==> src/rtl/sb_merge_store.sv <==
// Store merge unit: sb/sh/sw into a single-port word memory, RMW for sub-word stores.
// Optional SB_MERGE_FWD_EN adds a one-entry last-write buffer so sub-word hits skip the read.
module sb_merge_store #(
    parameter int unsigned ADDR_W = 10
) (
    input  logic              clk,
    input  logic              reset,
    input  logic              req_valid,
    output logic              req_ready,
    input  logic [31:0]       req_addr,
    input  logic [31:0]       req_data,
    input  logic [1:0]        req_size,
    output logic [ADDR_W-1:0] mem_addr,
    output logic              mem_re,
    input  logic [31:0]       mem_rdata,
    output logic              mem_we,
    output logic [31:0]       mem_wdata,
    output logic              busy,
    output logic              done,
    output logic              err
);

    typedef enum logic [2:0] {IDLE, RD, WT, WR, ERR} state_t;

    state_t            state, state_nxt;
    logic [ADDR_W-1:0] waddr_q;
    logic [1:0]        lane_q;
    logic [1:0]        size_q;
    logic [31:0]       data_q;
    logic [31:0]       wdata_q;
    logic              req_bad;
    logic              fwd_hit;
    logic [31:0]       fwd_base;
    logic              unused_addr_hi;

    assign unused_addr_hi = ^req_addr[31:ADDR_W+2];

    // Little-endian lane merge; word size passes the store data through.
    function automatic logic [31:0] merge(input logic [31:0] base, input logic [31:0] d,
                                          input logic [1:0] lane, input logic [1:0] size);
        logic [31:0] r;
        r = base;
        case (size)
            2'b00:   r[{lane, 3'b000} +: 8]     = d[7:0];
            2'b01:   r[{lane[1], 4'b0000} +: 16] = d[15:0];
            default: r = d;
        endcase
        return r;
    endfunction

    assign req_bad = (req_size == 2'b11) ||
                     (req_size == 2'b01 && req_addr[0]) ||
                     (req_size == 2'b10 && req_addr[1:0] != 2'b00);

`ifdef SB_MERGE_FWD_EN
    logic              fwd_valid;
    logic [ADDR_W-1:0] fwd_addr;
    logic [31:0]       fwd_data;

    always_ff @(posedge clk or negedge reset) begin
        if (!reset) begin
            fwd_valid <= 1'b0;
            fwd_addr  <= '0;
            fwd_data  <= '0;
        end else if (state == WR) begin
            fwd_valid <= 1'b1;
            fwd_addr  <= waddr_q;
            fwd_data  <= wdata_q;
        end
    end

    assign fwd_hit  = fwd_valid && (fwd_addr == req_addr[ADDR_W+1:2]);
    assign fwd_base = fwd_data;
`else
    assign fwd_hit  = 1'b0;
    assign fwd_base = '0;
`endif

    always_ff @(posedge clk or negedge reset) begin
        if (!reset) state <= IDLE;
        else        state <= state_nxt;
    end

    always_comb begin
        state_nxt = state;
        case (state)
            IDLE: if (req_valid) begin
                if (req_bad)                           state_nxt = ERR;
                else if (req_size == 2'b10 || fwd_hit) state_nxt = WR;
                else                                   state_nxt = RD;
            end
            RD:      state_nxt = WT;
            WT:      state_nxt = WR;
            WR:      state_nxt = IDLE;
            ERR:     state_nxt = IDLE;
            default: state_nxt = IDLE;
        endcase
    end

    // wdata_q is preloaded at accept (word data or forwarded merge); RMW overwrites it in WT.
    always_ff @(posedge clk or negedge reset) begin
        if (!reset) begin
            waddr_q <= '0;
            lane_q  <= '0;
            size_q  <= '0;
            data_q  <= '0;
            wdata_q <= '0;
        end else begin
            if (state == IDLE && req_valid) begin
                waddr_q <= req_addr[ADDR_W+1:2];
                lane_q  <= req_addr[1:0];
                size_q  <= req_size;
                data_q  <= req_data;
                wdata_q <= merge(fwd_base, req_data, req_addr[1:0], req_size);
            end
            if (state == WT) wdata_q <= merge(mem_rdata, data_q, lane_q, size_q);
        end
    end

    always_comb begin
        req_ready = 1'b0;
        busy      = 1'b1;
        mem_re    = 1'b0;
        mem_we    = 1'b0;
        mem_addr  = '0;
        mem_wdata = '0;
        done      = 1'b0;
        err       = 1'b0;
        case (state)
            IDLE: begin
                req_ready = 1'b1;
                busy      = 1'b0;
            end
            RD: begin
                mem_re   = 1'b1;
                mem_addr = waddr_q;
            end
            WR: begin
                mem_we    = 1'b1;
                mem_addr  = waddr_q;
                mem_wdata = wdata_q;
                done      = 1'b1;
            end
            ERR: begin
                done = 1'b1;
                err  = 1'b1;
            end
            default: ;
        endcase
    end

endmodule

==> config.mk <==
export PLATFORM = asap7
export DESIGN_NAME = sb_merge_store
export DESIGN_NICKNAME = d
export VERILOG_FILES = /design/src/rtl/sb_merge_store.sv
export SDC_FILE = /design/constraint.sdc
export NUM_CORES = 1
export LEC_CHECK = 0
export BUFFER_PORTS_ARGS = -buffer_cell BUFx2_ASAP7_75t_R
export CAP_MARGIN = 20
export CORE_MARGIN = 1
export CORE_UTILIZATION = 55
export CORNER = TC
export DETAILED_ROUTE_END_ITERATION = 10
export GPL_TIMING_DRIVEN = 0
export PLACE_DENSITY = 0.82
export SETUP_SLACK_MARGIN = 50.0
export SLEW_MARGIN = 20
export SYNTH_ARGS = -nofsm -noshare
export SYNTH_HDL_FRONTEND = slang
export SYNTH_SLANG_ARGS = --single-unit
export TNS_END_PERCENT = 1
==> constraint.sdc <==
# times in ps, capacitances in fF
create_clock -name clk -period 317 [get_ports clk]
set_input_delay 63.4 -clock clk [delete_from_list [all_inputs] [get_ports clk]]
set_output_delay 63.4 -clock clk [all_outputs]
set_load 10 [all_outputs]
# Word level (Yosys, flattened, before mapping)
# Cells that the tools add are included.
# Widths: inputs -> output; s select.
word_totals:
  ff_bits: 81
  inputBits: 101
op_classes:
  addsub: 4
  n_eq_ne: 9
  shifts: 8
  n_mux: 18
  bitwise: 2
  reduce_logical: 12
op_table:
  columns: ["cell", "n"]
  rows:
  - ["$pmux 32 s2", 2]
  - ["$mux 32", 3]
  - ["$and 32x32->32", 2]
  - ["$bwmux 32", 2]
  - ["$shift 16x7->32 const A", 2]
  - ["$shift 8x7->32 const A", 2]
  - ["$shiftx 16x7->32", 2]
  - ["$shiftx 8x7->32", 2]
  - ["$neg 5->7", 4]
  - ["$mux 10", 1]
  - ["$pmux 3 s3", 1]
  - ["$eq 3x2->1 const B", 2]
  - ["$mux 1", 6]
  - ["$mux 3", 2]
  - ["$eq 2x1->1 const B", 2]
  - ["$eq 2x2->1 const B", 2]
  - ["$logic_not 2->1", 2]
  - ["$reduce_bool 2->1", 2]
  - ["$reduce_or 2->1", 2]
  - ["$eq 3x1->1 const B", 1]
  - ["$eq 3x3->1 const B", 1]
  - ["$logic_and 1x1->1", 3]
  - ["$logic_not 3->1", 1]
  - ["$logic_or 1x1->1", 2]
  - ["2 further kinds", 2]

# Longest topological paths before layout
# Gate-level depths: netlist of the first run.
logic_depth:
  depth_word: 7
  ltp_mapped: 7

# Least setup slack after synthesis of the first run
# Ideal clock, no wire load.
synth_path:
  path_type: "register -> output"
  start: "register state[0]"
  end: "output port done"
  t_arrival_ps: 250.2
  slack_ps: 3.4
  path_stages_with_launch: 5
  path_buffers: 1
  cell_sequence: "DFFASRHQNx1 > OR3x1 > BUFx2 > INVx1 > OR2x2"
synth_via:
  elab_chain_len: 3
synth_rtl:
  columns: ["item", "line_no", "rtl"]
  rows:
  - ["start: declaration", "25", "state_t state, state_nxt;"]
  - ["start signal: assignment", "81", "else state <= state_nxt;"]
  - ["$eq 3x3->1 or $eq 3x2->1 (tied branches)", "129", "case (state)"]
  - ["$reduce_or 2->1 (no source line) (*)", null, null]
  - ["$mux 1 (*)", "129", null]
  - ["end: declaration", "19", "output logic done,"]
# Every way passes the cells marked *; elsewhere a longest branch is shown, timed or not.

# Worst setup path in the final report of the first run
layout_path:
  start: "register state[2]"
  end: "output port mem_wdata[11]"
layout_via:
  elab_chain_len: 2
layout_rtl:
  columns: ["item", "line_no", "rtl"]
  rows:
  - ["$eq 3x2->1", "129", null]
  - ["$mux 32", "129", null]
  - ["end: declaration", "17", "output logic [31:0] mem_wdata,"]
# Every way passes these cells.

==> metrics.txt, run 1 <==
status=finished, violations left; failing checks=negative setup slack; fin crit period=359.1 ps; Worst Reg2Reg Path Length in Cells=8; Vias per Instance=7.655; buffers added on ports=128; crit path DAT=296 ps; Starting Density=55.52%; Worst Path Required=254 ps; Final ANT Viol Nets=0; Die Width=13.69 um; Die H=13.69 um; Sum Neg Setup Slack=-1307 ps; Non-Filler Instances=877; clock buffer count from CTS=9; reg2reg end=wdata_q[4]$_DFFE_PN0P_; ys async rst share=100.0%; # IOs=149; Peak supply drop=0.009503 V; global-route wire length before repair=3314 um; Warnings, synthesis=1; worst hold path type=input port to flip-flop; Row Count=43; startpoint types=flip-flop; Pre-antenna DRT Iters=4; WL M4=357 um; Post-Syn Area per Cell=0.1362 sq um; post-route cell area=102.6 sq um; GRT Util Overall=14.15%; Peak Freq=2785 MHz; total power=2.514 mW; Yosys reg bits=81; Cell Area, Synth=75.19 sq um; Max Cap Viol=0; Final Hold Slack=13.92 ps; cell taking the most area after synthesis=DFFASRHQNx1; WL per Instance=2.486 um; final period utilization=113.3%; P per Cell Area=24510 nW/um^2; Synth-to-Final Area Change=36.45%; Initial DRC Count=208; Clock transition at path regs=26 ps; worst-path fanout max=5; # diodes=0; setup violators final=46; WL M2=638 um; Placed Instances=848; unrepaired setup endpoints after global routing=true; Final nets=887; Netlist cell types=29; post-synthesis sequential area ratio=40.84%; top-count cell post-synth=NOR2x1; CTS Buffer Depth=2; Leakage=82.08 nW; Post-Synthesis Cells=552; Synth area leaders=DFFASRHQNx1, NOR2x1, AO21x1; FF-to-FF Start=state[2]$_DFFE_PN0P_; Post-Place Setup Slack=5.794 ps; Crit. End Element=primary output; worst setup slack after layout=-42.09 ps; M3 WL=1072 um; Cell Area, Placed=94.33 sq um; start point of the worst hold path=req_addr[3]; list of most frequent post-synthesis cells=NOR2x1, AO21x1, DFFASRHQNx1, INVx1, AO221x1; reg2reg setup slack=24 ps; layout cell share with drive strength beyond 1=39.19%; Main synth FF type=DFFASRHQNx1; CTS tree=built; worst skew pair latency=66 ps; CTS Sinks=81; HPWL after DPL=1652 um; Routed WL=2180 um; vias=6713; Root Driver=BUFx4; hold worst-path end=waddr_q[1]$_DFFE_PN0P_; core area=135.4 sq um; Final Hold Fails=0; Slew @ Worst Pin=98.45 ps; largest net degree at the start of global routing=30; CTS H-tree depth=3; WHS Path Cells=2; final core utilization=75.76%; Max Slew Vio Count=0; GRT Residual Overflow=0; vias in the first global route=6021; Final GP Congestion=0.6689; clock skew=4.364 ps; Slew HR=69.23%; Crit Path Class=flip-flop to primary output; drt drc=0; die area=187.5 sq um; post-synth top area share=40.84%
placed cells by master (no fill, tap or decap), types with 3 or more instances in the layout:
cell,n
AND2x2,8
AND3x1,30
AND4x1,4
AO21x1,90
AO221x1,35
AO22x1,6
AO32x1,16
AOI21x1,9
BUFx12f,7
BUFx2,96
BUFx3,18
BUFx4,9
BUFx4f,12
BUFx6f,56
DFFASRHQNx1,81
INVx1,33
INVx3,4
INVx4,3
NAND2x1,11
NAND2x2,6
NOR2x1,51
NOR2x2,41
OA211x2,16
OA21x2,13
OAI21x1,9
OAI22x1,14
OR2x2,8
OR3x1,9
TIEHIx1,81
flip-flops by register name, summed over array words and instances, names as in the netlist:
| register | count |
|---|---|
| state | 3 |
| data_q | 32 |
| wdata_q | 32 |
| size_q | 2 |
| waddr_q | 10 |
| lane_q | 2 |
worst max path at each step:
| stage | from | endpoint | slack (ps) | cells past startpoint |
|---|---|---|---|---|
| floorplan | state[0]$_DFFE_PN0P_ | mem_addr[0] | 44 | 3 |
| global placement | state[2]$_DFFE_PN0P_ | mem_wdata[11] | 5 | 7 |
| detailed placement | state[2]$_DFFE_PN0P_ | mem_wdata[11] | 6 | 7 |
| CTS | state[2]$_DFFE_PN0P_ | mem_wdata[11] | -39 | 7 |
| global route | state[2]$_DFFE_PN0P_ | mem_wdata[11] | -51 | 7 |
| finish | state[2]$_DFFE_PN0P_ | mem_wdata[11] | -42 | 7 |
worst max-delay path, cell delays in order, from the launching register on:
cell and delay [ps]:
DFFASRHQNx1 63, BUFx6f 22, INVx3 6, OR3x1 36, BUFx6f 28, BUFx12f 26
NOR2x2 13, BUFx6f 25
area by class of cell:
| cell class | count | area [sq um] |
|---|---|---|
| inverter | 39 | 1.866 |
| tie | 81 | 3.543 |
| tap | 86 | 2.508 |
| fill | 670 | 32.82 |
| sequential | 81 | 30.71 |
| multi-input combinational | 384 | 41.61 |
| timing repair buffer | 143 | 14.90 |
| clock buffer | 13 | 1.575 |
| buffer | 47 | 5.642 |
| clock inverter | 3 | 0.2479 |
where the power goes:
group / switching, mW / internal (mW)
clock network: 0.107 / 0.0952
logic: 0.886 / 0.750
registers: 0.158 / 0.518
total: 1.15 / 1.36
timing repair:
action                                  in CTS  in global routing
hold buffers                                 0                  1
gates resized for setup                    177                 15
gates cloned                                 4                  0
pin swaps                                    8                  4
endpoints found under the setup margin     109                113
hold endpoints to repair                     0                  4
setup buffers                                8                  0
kinds of logic (layout without fill, tap and decap cells):
| family | count (synthesis) | in the layout | synth area share (%) |
|---|---|---|---|
| other cells | 1 | 81 | 0.05817 |
| buf+inv | 86 | 245 | 7.369 |
| flops | 81 | 81 | 40.84 |
| compound gates | 209 | 209 | 30.73 |
| simple gates | 175 | 175 | 21.00 |
layer usage:
metal	track usage, %	part of all wire (%)
M2	31.07	29
M3	28.63	49
M4	4.433	16
M5	5.279	5.1
M6	0	0
M7	0	0
(Power assumes the default switching activity.)
==> run 2, diff against run 1 <==
- BUFFER_PORTS_ARGS: -buffer_cell BUFx2_ASAP7_75t_R -> -buffer_cell BUFx4_ASAP7_75t_R
==> run 2 against run 1 <==
  * The flow still finishes with violations (negative setup slack)
  * Total power grew 1.3%
  * Via count down 0.31%
  * Core utilization grew 1.6 points
  * Final cell count down 0.46%
  * Worst hold slack better by 6.4 ps
  * Sequential share of layout area is 0.60 points lower
  * Maximum frequency is 0.20% higher
  * First-iteration DRC count is 58% higher
  * Non-clock buffer count shrank 4
  * Global-route usage increased by 0.25 points
  * Critical path type unchanged
  * Largest cell class unchanged
  * Largest power group unchanged
==> metrics.txt, run 2 (synthesis gave the netlist of run 1 again) <==
GR Layer Usage M3=30.06%; switching power total=1.158 mW; GR Util M4=4.079%; biggest registers after layout=data_q: 32 flops, wdata_q: 32 flops, waddr_q: 10 flops; M2 Use GR=31.32%; reg2reg end=wdata_q[0]$_DFFE_PN0P_; Final Hold Slack=20.35 ps; CTS H-tree depth=3; worst hold path type=input port to flip-flop; FF-to-FF Start=state[2]$_DFFE_PN0P_; Crit Path Class=flip-flop to primary output; Final GP Congestion=0.6714; GRT Util Overall=14.39%; total power=2.546 mW; CP startpoint=state[1]$_DFFE_PN0P_; Peak Freq=2790 MHz; Slew @ Worst Pin=201.9 ps; Max Slew Vio Count=0; Die Width=13.69 um; Post-Place Setup Slack=8.400 ps; startpoint types=flip-flop; register area=30.71 sq um; Peak supply drop=0.008667 V; worst skew pair latency=67 ps; status=finished, violations left; global-route wire length before repair=3376 um; fin crit period=358.4 ps; layout cell share with drive strength beyond 1=38.75%; Clock power frac=8.1%; CTS Sinks=81; # diodes=0; Leakage=86.83 nW; buffers added on ports=128; Critical Path Sink=mem_wdata[11]; setup violators final=46; CP max stage delay=63 ps; Synth-to-Final Area Change=39.27%; Switching Fraction=45.47%; failing checks=negative setup slack; reg2reg setup slack=23 ps; Most Crowded Layer GR=M2; Worst Path Required=254 ps; Final Hold Fails=0; final period utilization=113.0%; fill count=676; Pint=1.388 mW; Die H=13.69 um; crit path DAT=295 ps; crit path cell chain=BUFx6f, OR3x1, BUFx6f, BUFx12f, NOR2x2, BUFx6f; commonest non-fill, non-tap cells in the layout=AO21x1, BUFx4, DFFASRHQNx1, TIEHIx1, BUFx6f; hold buffer count at cts=0; # IOs=149; largest net degree at the start of global routing=82; cell mode on critical path=BUFx6f; final core utilization=77.33%; Slew HR=36.92%; HPWL after DPL=1663 um; P per Cell Area=24320 nW/um^2; Final nets=883; clock skew=5.121 ps; Worst Reg2Reg Path Length in Cells=8; Clock transition at path regs=28 ps; Row Count=43; Max Cap Viol=0; Initial DRC Count=329; vias in the first global route=6312; Pre-antenna DRT Iters=4; worst-path fanout max=6; Starting Density=55.52%; CP max-delay cell=DFFASRHQNx1; GRT Residual Overflow=0; sequential power share=26.7%; Vias per Instance=7.666; WL per Instance=2.545 um; die area=187.5 sq um; area of the multi-input gates=41.52 sq um; CTS Buffer Depth=2; drt drc=0; Sum Neg Setup Slack=-1226 ps; unrepaired setup endpoints after global routing=true; Root Driver=BUFx4; vias=6692; CTS tree=built; clock buffer count from CTS=9; Comb pwr share=65.2%; Final ANT Viol Nets=0; Crit. End Element=primary output; core area=135.4 sq um; Routed WL=2222 um; worst setup slack after layout=-41.37 ps
## run 2: layer usage
metal  up-vias  wire length, um
M6           0                4
M1        2351                -
M3         698             1118
M5           2               98
M4         122              343
M7           -                0
M2        3519              658
## run 2: worst max-delay path: cells and delay by family (launching register included)
kind	cells	cell delay, ps
buffers and inverters	4	103
AND/OR/NAND/NOR	2	54
flip-flops	1	63
## run 2: how the worst min path moves through the flow
stage | startpoint | slack, ps | end | cells past startpoint
finish | req_addr[9] | 20 | waddr_q[7]$_DFFE_PN0P_ | 2
global route | req_addr[9] | 16 | waddr_q[7]$_DFFE_PN0P_ | 2
CTS | req_addr[9] | 21 | waddr_q[7]$_DFFE_PN0P_ | 2
detailed placement | wdata_q[17]$_DFFE_PN0P_ | 63 | wdata_q[17]$_DFFE_PN0P_ | 1
global placement | wdata_q[17]$_DFFE_PN0P_ | 62 | wdata_q[17]$_DFFE_PN0P_ | 1
floorplan | reset | 42 | data_q[0]$_DFFE_PN0P_ | 0
## run 2: layout make-up
class / count / area share (%)
buffer: 47 / 5.528
clock buffer: 13 / 1.532
multi-input combinational: 384 / 39.65
tap: 86 / 2.395
timing repair buffer: 139 / 16.19
tie: 81 / 3.383
inverter: 39 / 1.768
clock inverter: 3 / 0.2228
sequential: 81 / 29.32
## run 2: power by group through the flow
stage	combinational [mW]	clock [mW]	sequential (mW)
final	1.66	0.206	0.680
after detailed placement	1.46	0	0.688
after CTS	1.62	0.205	0.678
after floorplan	1.20	0	0.669
after global placement	1.45	0	0.684
after global routing	1.70	0.215	0.688
## run 2: through the flow
step           area, sq um  std cells
3_5_place_dp         97.41        846
3_3_place_gp         97.41        846
5_1_grt              104.7        873
2_1_floorplan        81.84        632
6_report             104.7        873
4_1_cts              104.1        871
## run 2: what timing repair did
item	in CTS	in global routing
endpoints found under the setup margin	107	105
resized for setup	144	14
gates cloned	4	0
setup buffers	5	2
pin swaps	7	3
==> run 3, diff against run 2 <==
- CELL_PAD_IN_SITES_DETAIL_PLACEMENT: unset -> 0
- CELL_PAD_IN_SITES_GLOBAL_PLACEMENT: unset -> 2
- CORE_UTILIZATION: 55 -> 35
- MAX_ROUTING_LAYER: unset -> M5
- PLACE_DENSITY: 0.82 -> 0.81
==> run 3 against run 2 <==
  * Total power is 1.2% higher
  * Maximum frequency fell by 0.29%
  * Register-to-register slack got worse by 14 ps
  * The run still ends with negative setup slack unresolved
  * Largest cell class unchanged
  * Worst hold slack lost 0.98 ps
==> metrics.txt, run 3 (synthesis gave the netlist of run 1 again) <==
Vias per Instance=7.524; failing checks=negative setup slack; biggest registers after layout=data_q: 32 flops, wdata_q: 32 flops, waddr_q: 10 flops; Cell Area, Placed=97.99 sq um; crit path cell chain=BUFx6f, OR3x1, BUFx10, BUFx12f, NOR2x2, BUFx6f; setup violators final=46; Pre-antenna DRT Iters=4; Worst Reg2Reg Path Length in Cells=9; CTS H-tree depth=3; startpoint types=flip-flop; final core utilization=50.97%; Placed Instances=866; WL per Instance=2.817 um; CP max stage delay=65 ps; largest net degree at the start of global routing=82; Starting Density=36.04%; drt drc=0; cell mode on critical path=BUFx6f; area of the multi-input gates=42.01 sq um; Final ANT Viol Nets=0; Root Driver=BUFx4; Max Cap Viol=0; clock buffer count from CTS=9; Die H=16.66 um; vias=6749; layout cell share with drive strength beyond 1=39.82%; Final Hold Slack=19.37 ps; global-route wire length before repair=3682 um; Slew @ Worst Pin=224.7 ps; Max Slew Vio Count=0; Leakage=88.33 nW; clock skew=5.918 ps; die area=277.4 sq um; Final Hold Fails=0; commonest non-fill, non-tap cells in the layout=AO21x1, BUFx4, DFFASRHQNx1, TIEHIx1, BUFx6f; HPWL after DPL=1888 um; Die Width=16.66 um; GRT Util Overall=14.13%; Post-Place Setup Slack=3.827 ps; P per Cell Area=24230 nW/um^2; post-route cell area=106.3 sq um; final period utilization=113.4%; Crit Path Class=flip-flop to primary output; Peak supply drop=0.005029 V; Final nets=887; vias in the first global route=6110; unrepaired setup endpoints after global routing=true; FF-to-FF Start=state[1]$_DFFE_PN0P_; Routed WL=2527 um; GRT Residual Overflow=0; total power=2.577 mW; # IOs=149; Critical Path Sink=mem_wdata[11]; worst-path fanout max=9; worst hold path type=input port to flip-flop; Worst Path Required=254 ps; Clock transition at path regs=30 ps; Final GP Congestion=0.6669; CP startpoint=state[1]$_DFFE_PN0P_; Crit. End Element=primary output; Sum Neg Setup Slack=-1540 ps; worst setup slack after layout=-42.41 ps; Row Count=53; reg2reg end=wdata_q[1]$_DFFE_PN0P_; Slew HR=29.79%; CTS Buffer Depth=2; core area=208.6 sq um; fin crit period=359.4 ps; CTS tree=built; Synth-to-Final Area Change=41.44%; Non-Filler Instances=897; Initial DRC Count=220; worst skew pair latency=67 ps; Peak Freq=2782 MHz; CTS Sinks=81; status=finished, violations left; hold buffer count at cts=0; CP max-delay cell=DFFASRHQNx1; # diodes=0; reg2reg setup slack=9 ps; register area=30.71 sq um; buffers added on ports=128; fill count=1112; crit path DAT=296 ps
-- run 3: cell types whose count changed in the layout (fill, tap and decap cells not counted), moves of 2 or more --
cell,change
BUFx6f,-10
BUFx4f,+7
BUFx12f,+4
NOR2x1,-4
NOR2x2,+4
NAND2x1,-3
NAND2x2,+3
BUFx3,+2
INVx3,+2
-- run 3: how the worst min path moves through the flow --
stage	depth (start not counted)	start	end
final	2	req_addr[3]	waddr_q[1]$_DFFE_PN0P_
after detailed placement	1	wdata_q[16]$_DFFE_PN0P_	wdata_q[16]$_DFFE_PN0P_
after global routing	2	req_addr[5]	waddr_q[3]$_DFFE_PN0P_
after CTS	2	req_addr[4]	waddr_q[2]$_DFFE_PN0P_
after floorplan	0	reset	data_q[0]$_DFFE_PN0P_
after global placement	1	wdata_q[20]$_DFFE_PN0P_	wdata_q[20]$_DFFE_PN0P_
-- run 3: report_power, final --
part | internal, mW | total, mW | leakage [nW] | switching, mW
Clock | 0.0734 | 0.191 | 1.94 | 0.118
Combinational | 0.795 | 1.70 | 72.5 | 0.909
Sequential | 0.518 | 0.681 | 13.9 | 0.163
-- run 3: worst max-delay path: cells and delay by family, from the launching register on --
family | cells | cell delay [ps]
buffers and inverters | 4 | 104
and+or+nand+nor | 2 | 46
DFF | 1 | 65
-- run 3: cell type report --
type / count / share of cell area (%)
Multi-Input combinational cell: 384 / 39.50
Sequential cell: 81 / 28.87
Timing Repair Buffer: 143 / 15.89
Buffer: 47 / 6.238
Tie cell: 81 / 3.331
Tap cell: 106 / 2.906
Inverter: 39 / 1.741
Clock buffer: 10 / 1.056
Clock inverter: 6 / 0.4661
-- run 3: metal layers --
layer / GRT usage [%] / wire length (um) / vias up
M1: - / - / 2359
M2: 26.77 / 991 / 3767
M3: 20.60 / 1199 / 535
M4: 2.621 / 247 / 88
M5: 3.249 / 88 / 0
M6: - / 0 / 0
M7: - / 0 / -
-- run 3: what timing repair did --
item                                    CTS  global route
cloned                                    3             0
resized for setup                       113            59
setup buffers                             3             9
pin swaps                                 2            52
endpoints found under the setup margin  110           114
